<file path="config.mk">
export PLATFORM = asap7
export DESIGN_NAME = tmss_lock_ctrl
export DESIGN_NICKNAME = d
export VERILOG_FILES = /design/src/rtl/tmss_lock_ctrl.sv
export SDC_FILE = /design/constraint.sdc
export NUM_CORES = 1
export LEC_CHECK = 0
export ABC_AREA = 1
export BUFFER_PORTS_ARGS = -buffer_cell BUFx3_ASAP7_75t_R
export CELL_PAD_IN_SITES_DETAIL_PLACEMENT = 2
export CELL_PAD_IN_SITES_GLOBAL_PLACEMENT = 2
export CORE_MARGIN = 2
export CORE_UTILIZATION = 26
export CORNER = WC
export CTS_BUF_LIST = BUFx4_ASAP7_75t_R
export CTS_CLUSTER_DIAMETER = 5
export DETAILED_ROUTE_END_ITERATION = 12
export GPL_TIMING_DRIVEN = 0
export PLACE_DENSITY = 0.72
export SYNTH_ARGS = -nofsm -noshare
export SYNTH_HDL_FRONTEND = slang
export SYNTH_SLANG_ARGS = --single-unit
</file>
<file path="constraint.sdc">
# times in ps, capacitances in fF
create_clock -name MCLK -period 401 [get_ports MCLK]
set_input_delay 60.15 -clock MCLK [delete_from_list [all_inputs] [get_ports MCLK]]
set_output_delay 60.15 -clock MCLK [all_outputs]
set_load 10 [all_outputs]
</file>
<file path="src/rtl/tmss_lock_ctrl.sv">
// TMSS lockout controller: key/bank register decode with DTACK timing, lock/halt
// state machine and boot-ROM mapping for the cartridge slot.
module tmss_lock_ctrl #(
  parameter int                      KEY_WORDS  = 2,
  parameter logic [16*KEY_WORDS-1:0] KEY        = (16*KEY_WORDS)'(128'h5345_4741),
  parameter int                      ROM_AW     = 10,
  parameter int                      DTACK_WAIT = 0
) (
  input  logic              MCLK,
  input  logic              SRES,
  input  logic              tmss_enable,
  input  logic              JAP,
  input  logic              AS,
  input  logic              UDS,
  input  logic              LDS,
  input  logic              RW,
  input  logic [22:0]       VA,
  input  logic [15:0]       VD_i,
  input  logic              CE0_i,
  input  logic              CART,
  input  logic              M3,
  input  logic              INTAK,
  input  logic [15:0]       tmss_data,
  output logic [15:0]       VD_o,
  output logic              data_out_en,
  output logic              DTACK,
  output logic              RESET,
  output logic              CE0_o,
  output logic [ROM_AW-1:0] tmss_address,
  output logic              locked
);

  localparam int          KB       = $clog2(KEY_WORDS);
  localparam int          IW       = (KB > 0) ? KB : 1;
  localparam logic [22:0] KEY_BASE = 23'h50A000 >> KB;

  typedef enum logic [1:0] {B_IDLE = 2'd0, B_WAIT = 2'd1, B_ACK = 2'd2} bus_state_t;
  typedef enum logic [1:0] {L_LOCKED = 2'd0, L_UNLOCKED = 2'd1, L_HALT = 2'd2} lock_state_t;

  // Word 0 is the most significant word of KEY, i.e. the first word the CPU writes.
  function automatic logic [15:0] key_word(input int i);
    key_word = KEY[16*(KEY_WORDS-1-i) +: 16];
  endfunction

  bus_state_t  bus_q, bus_d;
  lock_state_t lock_q, lock_d;
  logic [3:0]  cnt_q, cnt_d;
  logic [15:0] key_q [KEY_WORDS];
  logic [15:0] key_d [KEY_WORDS];
  logic        bank_q, bank_d;
  logic        match_q, match_d;
  logic        as_q, as_d;

  logic          key_addr_s;
  logic [IW-1:0] idx_s;
  logic          keyhit_s, bankhit_s, vdphit_s, start_s, romsel_s, ack_entry_s;

  generate
    if (KB == 0) begin : g_single
      assign key_addr_s = (VA == KEY_BASE);
      assign idx_s      = '0;
    end else begin : g_multi
      assign key_addr_s = (VA[22:KB] == KEY_BASE[22-KB:0]);
      assign idx_s      = VA[KB-1:0];
    end
  endgenerate

  assign keyhit_s     = ~AS & ~UDS & ~LDS & key_addr_s;
  assign bankhit_s    = ~AS & ~LDS & (VA == 23'h50A080);
  assign vdphit_s     = ~AS & (VA[22:20] == 3'b110);
  assign start_s      = as_q & ~AS;
  assign romsel_s     = ~bank_q & ~CART & M3;
  assign tmss_address = VA[ROM_AW-1:0];

  always_comb begin
    as_d    = AS;
    bus_d   = bus_q;
    cnt_d   = cnt_q;
    bank_d  = bank_q;
    lock_d  = lock_q;
    key_d   = key_q;
    match_d = 1'b1;

    case (bus_q)
      B_IDLE: begin
        if (start_s && (keyhit_s || bankhit_s)) begin
          if (DTACK_WAIT == 0) begin
            bus_d = B_ACK;
          end else begin
            bus_d = B_WAIT;
            cnt_d = 4'd0;
          end
        end else begin
          bus_d = B_IDLE;
        end
      end
      B_WAIT: begin
        if (AS) begin
          bus_d = B_IDLE;
        end else if (cnt_q == 4'(DTACK_WAIT - 1)) begin
          bus_d = B_ACK;
        end else begin
          cnt_d = cnt_q + 4'd1;
        end
      end
      B_ACK: begin
        if (AS) begin
          bus_d = B_IDLE;
        end else begin
          bus_d = B_ACK;
        end
      end
      default: bus_d = B_IDLE;
    endcase

    // Writes land only on the edge that enters ACK, so each access writes once.
    ack_entry_s = (bus_d == B_ACK) && (bus_q != B_ACK) && !RW;
    if (ack_entry_s && keyhit_s) begin
      key_d[idx_s] = VD_i;
    end else begin
      key_d = key_q;
    end
    if (ack_entry_s && bankhit_s) begin
      bank_d = VD_i[0];
    end else begin
      bank_d = bank_q;
    end

    for (int i = 0; i < KEY_WORDS; i++) begin
      match_d = match_d & (key_q[i] == key_word(i));
    end

    case (lock_q)
      L_LOCKED, L_UNLOCKED: begin
        if (start_s && vdphit_s && !match_q && JAP) begin
          lock_d = L_HALT;
        end else if (match_q) begin
          lock_d = L_UNLOCKED;
        end else begin
          lock_d = L_LOCKED;
        end
      end
      L_HALT:  lock_d = L_HALT;
      default: lock_d = L_HALT;
    endcase
  end

  always_ff @(posedge MCLK) begin
    if (SRES) begin
      bus_q   <= B_IDLE;
      lock_q  <= L_LOCKED;
      cnt_q   <= 4'd0;
      bank_q  <= 1'b0;
      match_q <= 1'b0;
      as_q    <= 1'b1;
      for (int i = 0; i < KEY_WORDS; i++) begin
        key_q[i] <= 16'h0000;
      end
    end else begin
      bus_q   <= bus_d;
      lock_q  <= lock_d;
      cnt_q   <= cnt_d;
      bank_q  <= bank_d;
      match_q <= match_d;
      as_q    <= as_d;
      for (int i = 0; i < KEY_WORDS; i++) begin
        key_q[i] <= key_d[i];
      end
    end
  end

  // Bypass forces the bus-facing outputs idle while state keeps tracking the bus.
  always_comb begin
    VD_o        = 16'h0000;
    data_out_en = 1'b1;
    DTACK       = 1'b1;
    RESET       = 1'b1;
    CE0_o       = CE0_i;
    locked      = (lock_q != L_UNLOCKED);
    if (tmss_enable) begin
      if (romsel_s) begin
        VD_o = tmss_data;
      end else if (keyhit_s && RW) begin
        VD_o = key_q[idx_s];
      end else if (bankhit_s && RW) begin
        VD_o = {15'b0, bank_q};
      end else begin
        VD_o = 16'h0000;
      end
      data_out_en = ~((romsel_s & ~AS & RW) |
                      ((bus_q == B_ACK) & RW & (keyhit_s | bankhit_s)));
      DTACK       = ~((bus_q == B_ACK) & INTAK);
      RESET       = (lock_q != L_HALT);
      CE0_o       = CE0_i | romsel_s;
    end else begin
      VD_o        = 16'h0000;
      data_out_en = 1'b1;
      DTACK       = 1'b1;
      RESET       = 1'b1;
      CE0_o       = CE0_i;
    end
  end

endmodule

</file>
==> flow_metrics.env, run 1 <==
export IMPL_outcome="finished, violations left"
export IMPL_violations="negative setup slack"
export IMPL_max_vdd_ir_drop_mv=1.278
export IMPL_fin_skew_ps=5.505
export IMPL_synth_nets=492
export IMPL_die_area_um2=327.5
export IMPL_critical_path_required_ps=341
export IMPL_hold_viol=0
export IMPL_fin_nets=627
export IMPL_synth_largest_area_cell="DFFHQNx1"
export IMPL_vias=4046
export IMPL_rrSetupSlack_ps=-32
export IMPL_power_frac_seq=0.455
export IMPL_grt_use_total=0.05721
export IMPL_fin_hold_ws_ps=9.792
export IMPL_grt_pass1_vias=4220
export IMPL_gp_routability_congestion=0.5451
export IMPL_slew_headroom=0.6686
export IMPL_leakage_nw=1056
export IMPL_combPwrFrac=0.295
export IMPL_synth_cell_area_um2=51.67
export IMPL_period_share=1.150
export IMPL_p_clk_frac=0.249
export IMPL_yosysUniqueCellTypes=35
export IMPL_ys_ff_latch=43
export IMPL_max_freq_ghz=2.168
export IMPL_ys_warn_count=1
export IMPL_worstPathArrival_ps=401
export IMPL_drive_above_1_share=0.4661
export IMPL_rows=51
export IMPL_cp_max_fo=10
export IMPL_switching_share=0.3188
export IMPL_end_kind="output port"
export IMPL_critPathLaunchType="register"
export IMPL_insertion_delay_ps=83
export IMPL_p_total_mw=0.2189
export IMPL_core_um2=193.3
export IMPL_drtPass1Iterations=4
export IMPL_cts_htree_levels=2
export IMPL_grt_ovfl_total=0
export IMPL_avgSynthCellArea_um2=0.1216
export IMPL_p_per_area_nw_per_um2=2989
export IMPL_yosys_top_cells_area="DFFHQNx1 (24%), NAND3x1 (10%), AOI21x1 (7.9%)"
export IMPL_hold_path_depth=3
export IMPL_seq_area_frac_synth=0.2427
export IMPL_use_m2=0.1230
export IMPL_placed_cell_area_um2=63.18
export IMPL_start_util=0.2673
export IMPL_use_m3=0.1156
export IMPL_fin_setup_tns_ps=-1381
export IMPL_min_period_ps=461.2
export IMPL_grt_max_degree=13
export IMPL_wirelength_um=1522
export IMPL_synth_main_ff_cell="DFFHQNx1"
export IMPL_slew_violations=0
export IMPL_p_int_mw=0.1481
export IMPL_fin_area_um2=73.25
export IMPL_r2r_start="bus_q[1]"
export IMPL_setup_viol=51
export IMPL_rsz0062_at_grt="true"
export IMPL_drt_iter0_markers=91
export IMPL_rr_worst_depth=11
export IMPL_wl_per_cell_um=2.299
export IMPL_clock_path_buffers=2
export IMPL_grt_pass1_wl_um=2355
export IMPL_busiest_layer="M2"
export IMPL_hold_path_class="input pin to register"
export IMPL_areaGrowthSynthToFinish_pct=41.76
export IMPL_drcViolationCount=0
export IMPL_ant_nets=0
export IMPL_p_switching_mw=0.06980
export IMPL_clkSinkCount=43
export IMPL_reg2reg_to="key_q[10]"
export IMPL_worstMarginPinSlew_ps=106.1
export IMPL_synth_top_cell_area_share=0.2427
export IMPL_portBuffers=96
export IMPL_boundaryPins=98
export IMPL_setup_ws_ps=-60.22
export IMPL_cts_tree="built"
export IMPL_dpl_hpwl_um=1215
export IMPL_cts_buffers_inserted=5
export IMPL_holdPathEnd="key_q[6]"
export IMPL_die_width_um=18.10
export IMPL_cap_viol_max_count=0
export IMPL_clock_root_buffer="BUFx4"
export IMPL_viasPerCell=6.112
export IMPL_die_h_um=18.10
export IMPL_cts_clk_slew_worst_paths_ps=38
export IMPL_hold_start="VD_i[6]"
export IMPL_worstSetupPathType="register to output port"
export IMPL_synth_cells=425
export IMPL_synthArstFlopShare=0
export IMPL_n_antenna_cell=0
export IMPL_gr_usage_m4=0.01623
[layout by cell type (no fill, tap or decap), types with 10 or more instances in the layout]
| cell type | instances |
|---|---|
| NAND2x1 | 28 |
| OR3x1 | 21 |
| AOI21x1 | 35 |
| BUFx2 | 34 |
| NAND3x2 | 27 |
| BUFx3 | 79 |
| OAI21x1 | 35 |
| OAI22x1 | 15 |
| DFFHQNx1 | 43 |
| INVx2 | 10 |
| BUFx6f | 33 |
| NOR2x1 | 17 |
| INVx1 | 71 |
| BUFx12f | 16 |
| OA21x2 | 20 |
[state kept, by name, summed over array words and instances, names as in the netlist]
register and flops:
bus_q 2, cnt_q 4, match_q 1, lock_q 2, key_q 32, bank_q 1
as_q 1
[synthesized netlist by cell type, types with 8 or more instances]
library cell,number
NAND3x1,33
DFFHQNx1,43
AOI21x1,35
AND4x1,8
OR3x1,21
OA21x2,20
OAI22x1,15
BUFx2,21
AND2x2,8
BUFx12f,10
NOR2x1,19
OAI21x1,35
INVx1,79
NAND2x1,30
[what timing repair did]
action | CTS | global route
setup buffers | 18 | 10
gates resized for setup | 101 | 33
cloned | 7 | 0
pin swaps | 28 | 43
hold endpoints to repair | 4 | 0
endpoints found under the setup margin | 50 | 51
hold buffers | 1 | 0
[cells by family after synthesis]
kind of cell           Yosys count  synth area share
AND/OR/NAND/NOR                147            0.3279
flip-flops                      43            0.2427
buffers and inverters          123            0.1755
AO/OA/AOI/OAI                  112            0.2540
[layout make-up]
class                   instances  area, µm²
plain buffers                  34      5.059
inverters                      86      4.141
multi-input cells             259      33.90
clock inverters                 1    0.07290
well taps                     102      2.974
fillers                      1111      120.1
repair buffers                131      13.95
clock buffers                   6     0.6124
flip-flops and latches         43      12.54
[stage by stage]
step / setup slack, ps / std cells / utilization
after floorplan: -1.630 / 425 / -
after global placement: -47.17 / 623 / 0.3268
after detailed placement: -54.35 / 623 / 0.3268
after CTS: -64.92 / 654 / 0.3674
after global routing: -76.07 / 662 / 0.3789
final: -60.22 / 662 / 0.3789
[layer usage]
layer	wire, µm	vias up	share of wire
M7	0	-	0
M4	90	78	0.059
M1	-	1630	-
M3	742	154	0.49
M5	100	0	0.066
M6	0	0	0
M2	588	2184	0.39
[power by group through the flow]
stage	Sequential, mW	Combinational (mW)	Clock, mW
floorplan	0.104	0.0347	0
global placement	0.104	0.0570	0
detailed placement	0.104	0.0574	0
CTS	0.0996	0.0634	0.0557
global route	0.0995	0.0673	0.0589
finish	0.0996	0.0647	0.0546
[worst max-delay path by stage]
stage          startpoint        end  slack (ps)  depth (start not counted)
2_1_floorplan    bus_q[0]  key_q[12]          -2                         11
3_3_place_gp        VA[1]    VD_o[0]         -47                         10
3_5_place_dp       VA[22]    VD_o[0]         -54                         10
4_1_cts            bank_q    VD_o[8]         -65                          6
5_1_grt            bank_q    VD_o[5]         -76                          6
6_report           bank_q    VD_o[9]         -60                          6
[worst max-delay path: stages (launching register included)]
cell	delay, ps
DFFHQNx1	92
AND3x4	50
BUFx6f	31
BUFx12f	28
OR3x1	49
OAI22x1	26
BUFx6f	40
No activity file was read; power rests on OpenSTA's default activity.
==> inputs of run 2 (changes only) <==
--- a/config.mk
+++ b/config.mk
@@ -9,7 +9,7 @@
 export BUFFER_PORTS_ARGS = -buffer_cell BUFx3_ASAP7_75t_R
 export CELL_PAD_IN_SITES_DETAIL_PLACEMENT = 2
 export CELL_PAD_IN_SITES_GLOBAL_PLACEMENT = 2
-export CORE_MARGIN = 2
+export CORE_MARGIN = 1
 export CORE_UTILIZATION = 26
 export CORNER = WC
 export CTS_BUF_LIST = BUFx4_ASAP7_75t_R
==> run 2 against run 1 <==
The run still ends with negative setup slack unresolved; register-to-register slack better by 3 ps; sequential power hardly changed; clock power is 2% higher; power is 0.23% higher; fmax is 1.0% lower; critical path depth stayed put; die area is 21% lower; sequential cell count stayed put; final area is 0.80% lower; global-route usage is 1.0 points higher; cell count is 0.76% lower; critical endpoint is now VD_o[8].
==> flow_metrics.env, run 2 (synthesized netlist as in run 1, its figures left out) <==
export IMPL_portBuffers=96
export IMPL_die_h_um=16.10
export IMPL_hold_path_depth=3
export IMPL_reg2reg_to="key_q[23]"
export IMPL_clock_path_buffers=2
export IMPL_placed_cell_area_um2=63.18
export IMPL_cp_max_fo=10
export IMPL_clkSinkCount=43
export IMPL_cts_buffers_inserted=5
export IMPL_worstSetupPathType="register to output port"
export IMPL_largest_reg_flops=32
export IMPL_p_per_area_nw_per_um2=3020
export IMPL_leakage_nw=1035
export IMPL_reg_top3="key_q x32, cnt_q x4"
export IMPL_slew_headroom=0.6705
export IMPL_crit_family="buffers and inverters"
export IMPL_drtPass1Iterations=4
export IMPL_core_um2=193.3
export IMPL_areaGrowthSynthToFinish_pct=40.63
export IMPL_wirelength_um=1412
export IMPL_wl_per_cell_um=2.149
export IMPL_worstMarginPinSlew_ps=105.4
export IMPL_critPathLaunchType="register"
export IMPL_cts_tree="built"
export IMPL_crit_chain="AND3x4 > BUFx6f > BUFx12f > OR3x1 > OAI22x1 > BUFx6f"
export IMPL_critPathMaxStageDelay_ps=96
export IMPL_boundaryPins=98
export IMPL_period_share=1.162
export IMPL_vias=3970
export IMPL_rr_worst_depth=11
export IMPL_max_vdd_ir_drop_mv=1.312
export IMPL_worstPathArrival_ps=406
export IMPL_final_common_cell="BUFx3"
export IMPL_critPathMostFrequentCell="BUFx6f"
export IMPL_min_period_ps=466.1
export IMPL_hold_path_class="input pin to register"
export IMPL_hold_viol=0
export IMPL_grt_use_total=0.06765
export IMPL_combPwrFrac=0.293
export IMPL_grt_max_degree=13
export IMPL_p_switching_mw=0.07065
export IMPL_r2r_start="bus_q[1]"
export IMPL_fin_hold_ws_ps=11.49
export IMPL_dpl_hpwl_um=1129
export IMPL_drive_above_1_share=0.4541
export IMPL_die_area_um2=259.1
export IMPL_rrSetupSlack_ps=-29
export IMPL_power_frac_seq=0.454
export IMPL_hold_start="AS"
export IMPL_p_int_mw=0.1478
export IMPL_slew_violations=0
export IMPL_holdPathEnd="as_q"
export IMPL_end_kind="output port"
export IMPL_max_freq_ghz=2.146
export IMPL_clock_root_buffer="BUFx4"
export IMPL_setup_ws_ps=-65.08
export IMPL_violations="negative setup slack"
export IMPL_grt_pass1_vias=4238
export IMPL_cap_viol_max_count=0
export IMPL_critical_path_required_ps=341
export IMPL_fin_nets=622
export IMPL_fin_area_um2=72.67
export IMPL_viasPerCell=6.043
export IMPL_setup_viol=50
export IMPL_n_antenna_cell=0
export IMPL_drcViolationCount=0
export IMPL_ant_nets=0
export IMPL_cp_startpoint="bank_q"
export IMPL_final_cell_mix="BUFx3 (81), INVx1 (77), DFFHQNx1 (43), AOI21x1 (35), OAI21x1 (35)"
export IMPL_switching_share=0.3219
export IMPL_grt_pass1_wl_um=2215
export IMPL_fin_skew_ps=5.737
export IMPL_cts_clk_slew_worst_paths_ps=39
export IMPL_die_width_um=16.10
export IMPL_grt_ovfl_total=0
export IMPL_fin_setup_tns_ps=-1583
export IMPL_p_clk_frac=0.253
export IMPL_crit_path_top_delay_cell="DFFHQNx1"
export IMPL_largest_register="key_q"
export IMPL_crit_buf_inv=3
export IMPL_cts_htree_levels=2
export IMPL_rsz0062_at_grt="true"
export IMPL_start_util=0.2673
export IMPL_gp_routability_congestion=0.5443
export IMPL_rows=51
export IMPL_insertion_delay_ps=83
export IMPL_drt_iter0_markers=42
export IMPL_outcome="finished, violations left"
run 2: power by group through the flow:
| stage | combinational (mW) | sequential (mW) | clock [mW] |
|---|---|---|---|
| 6_report | 0.0642 | 0.0996 | 0.0556 |
| 5_1_grt | 0.0667 | 0.0995 | 0.0595 |
| 4_1_cts | 0.0648 | 0.0996 | 0.0562 |
| 2_1_floorplan | 0.0347 | 0.104 | 0 |
| 3_5_place_dp | 0.0572 | 0.104 | 0 |
| 3_3_place_gp | 0.0568 | 0.104 | 0 |
run 2: cell type report:
type / instances / area [µm²]
Sequential cell: 43 / 12.54
Inverter: 86 / 4.039
Clock inverter: 1 / 0.07290
Tap cell: 102 / 2.974
Multi-Input combinational cell: 259 / 34.23
Fill cell: 1142 / 120.7
Clock buffer: 6 / 0.6124
Buffer: 37 / 5.613
Timing Repair Buffer: 123 / 12.58
run 2: worst max path at each step:
| stage | to | slack (ps) | cells past startpoint |
|---|---|---|---|
| after floorplan | key_q[12] | -2 | 11 |
| after global placement | VD_o[0] | -47 | 10 |
| after detailed placement | VD_o[0] | -49 | 10 |
| after CTS | VD_o[7] | -64 | 6 |
| after global routing | VD_o[7] | -82 | 6 |
| final | VD_o[8] | -65 | 6 |
run 2: through the flow:
stage                     setup slack [ps]  total power [mW]  cells    util
after floorplan                     -1.630            0.1385    425       -
after global placement              -46.53            0.1607    623  0.3268
after detailed placement            -48.96            0.1611    623  0.3268
after CTS                           -64.46            0.2206    651  0.3722
after global routing                -82.29            0.2257    657  0.3759
final                               -65.08            0.2195    657  0.3759
run 2: worst register-to-register path, stage by stage, from the launching register on:
cell and delay [ps]:
DFFHQNx1 102, AND3x4 58, INVx4 13, NOR2x2 15, INVx2 14, AND3x4 44, INVx4 16, NOR3x2 28
BUFx6f 44, BUFx12f 39, NAND3x2 15, AOI21x1 18
run 2: layer usage:
metal | global-route usage | vias to the layer above | wire length, µm
M3 | 0.1402 | 147 | 692
M2 | 0.1479 | 2141 | 574
M5 | 0.02641 | 0 | 87
M1 | - | 1617 | -
M4 | 0.01340 | 65 | 57
M6 | 0 | 0 | 0
M7 | 0 | - | 0
run 2: what timing repair did:
| action | CTS | global route |
|---|---|---|
| hold endpoints to repair | 4 | 0 |
| cloned | 5 | 1 |
| hold buffers | 1 | 0 |
| endpoints found under the setup margin | 50 | 52 |
| setup buffers | 15 | 6 |
| pin swaps | 23 | 21 |
| gates resized for setup | 103 | 7 |
==> inputs of run 3 (changes only) <==
--- a/config.mk
+++ b/config.mk
@@ -16,7 +16,7 @@
 export CTS_CLUSTER_DIAMETER = 5
 export DETAILED_ROUTE_END_ITERATION = 12
 export GPL_TIMING_DRIVEN = 0
-export PLACE_DENSITY = 0.72
+export PLACE_DENSITY = 0.7
 export SYNTH_ARGS = -nofsm -noshare
 export SYNTH_HDL_FRONTEND = slang
 export SYNTH_SLANG_ARGS = --single-unit
==> constraint.sdc (replaced) <==
# times in ps, capacitances in fF
create_clock -name MCLK -period 445 [get_ports MCLK]
set_input_delay 66.75 -clock MCLK [delete_from_list [all_inputs] [get_ports MCLK]]
set_output_delay 66.75 -clock MCLK [all_outputs]
set_load 10 [all_outputs]
==> run 3 against run 2 <==
The run still ends with negative setup slack unresolved; via count shrank 1.5%; critical path type unchanged; highest routed layer unchanged; critical endpoint is now VD_o[4]; combinational power shrank 13%; sequential power shrank 9.8%; core utilization shrank 2.9 points; power shrank 11%; wire length shrank 0.78%; register-to-register slack gained 45 ps.
==> flow_metrics.env, run 3 (synthesized netlist as in run 1, its figures left out) <==
export IMPL_outcome="finished, violations left"
export IMPL_violations="negative setup slack"
export IMPL_largest_reg_flops=32
export IMPL_critical_path_required_ps=378
export IMPL_crit_buf_inv=3
export IMPL_final_cell_mix="INVx1 (79), BUFx3 (78), DFFHQNx1 (43), AOI21x1 (35), OAI21x1 (35)"
export IMPL_setup_viol=16
export IMPL_reg2reg_to="key_q[4]"
export IMPL_drt_iter0_markers=27
export IMPL_ant_nets=0
export IMPL_final_common_cell="INVx1"
export IMPL_cts_clk_slew_worst_paths_ps=39
export IMPL_rrSetupSlack_ps=16
export IMPL_grt_use_total=0.06620
export IMPL_fin_skew_ps=4.484
export IMPL_clkSinkCount=43
export IMPL_r2r_start="bus_q[0]"
export IMPL_clock_root_buffer="BUFx4"
export IMPL_rr_worst_depth=11
export IMPL_start_util=0.2673
export IMPL_cp_startpoint="bank_q"
export IMPL_critPathMaxStageDelay_ps=94
export IMPL_setup_ws_ps=-25.71
export IMPL_rsz0062_at_grt="true"
export IMPL_placed_cell_area_um2=63.04
export IMPL_hold_viol=0
export IMPL_crit_chain="AND3x4 > BUFx12f > BUFx12f > OR3x1 > OAI22x1 > BUFx6f"
export IMPL_dp_slack_ps=-54.24
export IMPL_drtPass1Iterations=3
export IMPL_p_per_area_nw_per_um2=2916
export IMPL_worstSetupPathType="register to output port"
export IMPL_fin_setup_tns_ps=-277.5
export IMPL_n_antenna_cell=0
export IMPL_period_share=1.058
export IMPL_holdPathEnd="as_q"
export IMPL_vias=3910
export IMPL_leakage_nw=937.9
export IMPL_crit_family="simple AND/OR/NAND/NOR gates"
export IMPL_dpl_hpwl_um=1156
export IMPL_wirelength_um=1401
export IMPL_portBuffers=96
export IMPL_p_total_mw=0.1956
export IMPL_max_vdd_ir_drop_mv=0.8647
export IMPL_grt_pass1_wl_um=2183
export IMPL_grt_max_degree=13
export IMPL_drcViolationCount=0
export IMPL_areaGrowthSynthToFinish_pct=29.80
export IMPL_viasPerCell=6.090
export IMPL_cts_buffers_inserted=5
export IMPL_cap_viol_max_count=0
export IMPL_slew_violations=0
export IMPL_min_period_ps=470.7
export IMPL_grt_ovfl_total=0
export IMPL_wl_per_cell_um=2.182
export IMPL_cts_htree_levels=2
export IMPL_max_freq_ghz=2.124
export IMPL_gp_routability_congestion=0.5432
export IMPL_fin_hold_ws_ps=16.18
export IMPL_gr_usage_m4=0.01416
export IMPL_die_h_um=16.10
export IMPL_dpl_cell_count=623
export IMPL_worstMarginPinSlew_ps=103.0
export IMPL_rows=51
export IMPL_end_kind="output port"
export IMPL_core_um2=193.3
export IMPL_hold_path_depth=3
export IMPL_worstPathArrival_ps=404
export IMPL_hold_path_class="input pin to register"
export IMPL_hold_start="AS"
export IMPL_grt_pass1_vias=4196
export IMPL_crit_path_top_delay_cell="DFFHQNx1"
export IMPL_insertion_delay_ps=83
export IMPL_busiest_layer="M2"
export IMPL_reg_top3="key_q x32, cnt_q x4"
export IMPL_critPathLaunchType="register"
export IMPL_fin_util=0.3469
export IMPL_use_m3=0.1364
export IMPL_die_width_um=16.10
export IMPL_clock_path_buffers=2
export IMPL_stdcell_count=642
export IMPL_fin_nets=606
export IMPL_die_area_um2=259.1
export IMPL_use_m2=0.1445
export IMPL_boundaryPins=98
export IMPL_fin_area_um2=67.07
export IMPL_drive_above_1_share=0.3815
export IMPL_largest_register="key_q"
export IMPL_critPathMostFrequentCell="BUFx12f"
export IMPL_slew_headroom=0.6780
export IMPL_cts_tree="built"
export IMPL_cp_max_fo=6
-- run 3: worst min-delay path: cells and delay by family --
family	cells	cell delay, ps
AND/OR/NAND/NOR	1	13
buffers and inverters	2	44
-- run 3: per-layer routing --
layer | routed length (µm) | share of wire
M6 | 0 | 0
M5 | 82 | 0.059
M7 | 0 | 0
M3 | 668 | 0.48
M2 | 587 | 0.42
M4 | 62 | 0.044
-- run 3: power breakdown --
group	internal (mW)	total (mW)	switching, mW
Combinational	0.0242	0.0556	0.0307
Clock	0.0200	0.0502	0.0302
Sequential	0.0896	0.0898	0.000107
-- run 3: timing repair --
action                                  CTS  global route
setup buffers                             5             2
endpoints found under the hold margin     4             0
pin swaps                                16             3
endpoints found under the setup margin   18            46
hold buffers                              1             0
cloned                                    3             0
gates resized for setup                  61             8
-- run 3: worst max path at each step --
stage | to | cells past startpoint
floorplan | VD_o[10] | 6
global placement | VD_o[4] | 8
detailed placement | VD_o[10] | 8
CTS | VD_o[8] | 6
global route | VD_o[6] | 6
finish | VD_o[4] | 6
-- run 3: cell type report --
class,instances,area [µm²]
multi-input cells,259,30.50
repair buffers,107,10.59
fillers,1167,126.3
clock buffers,6,0.6124
inverters,86,4.010
well taps,102,2.974
flip-flops and latches,43,12.54
clock inverters,2,0.1166
plain buffers,37,5.730
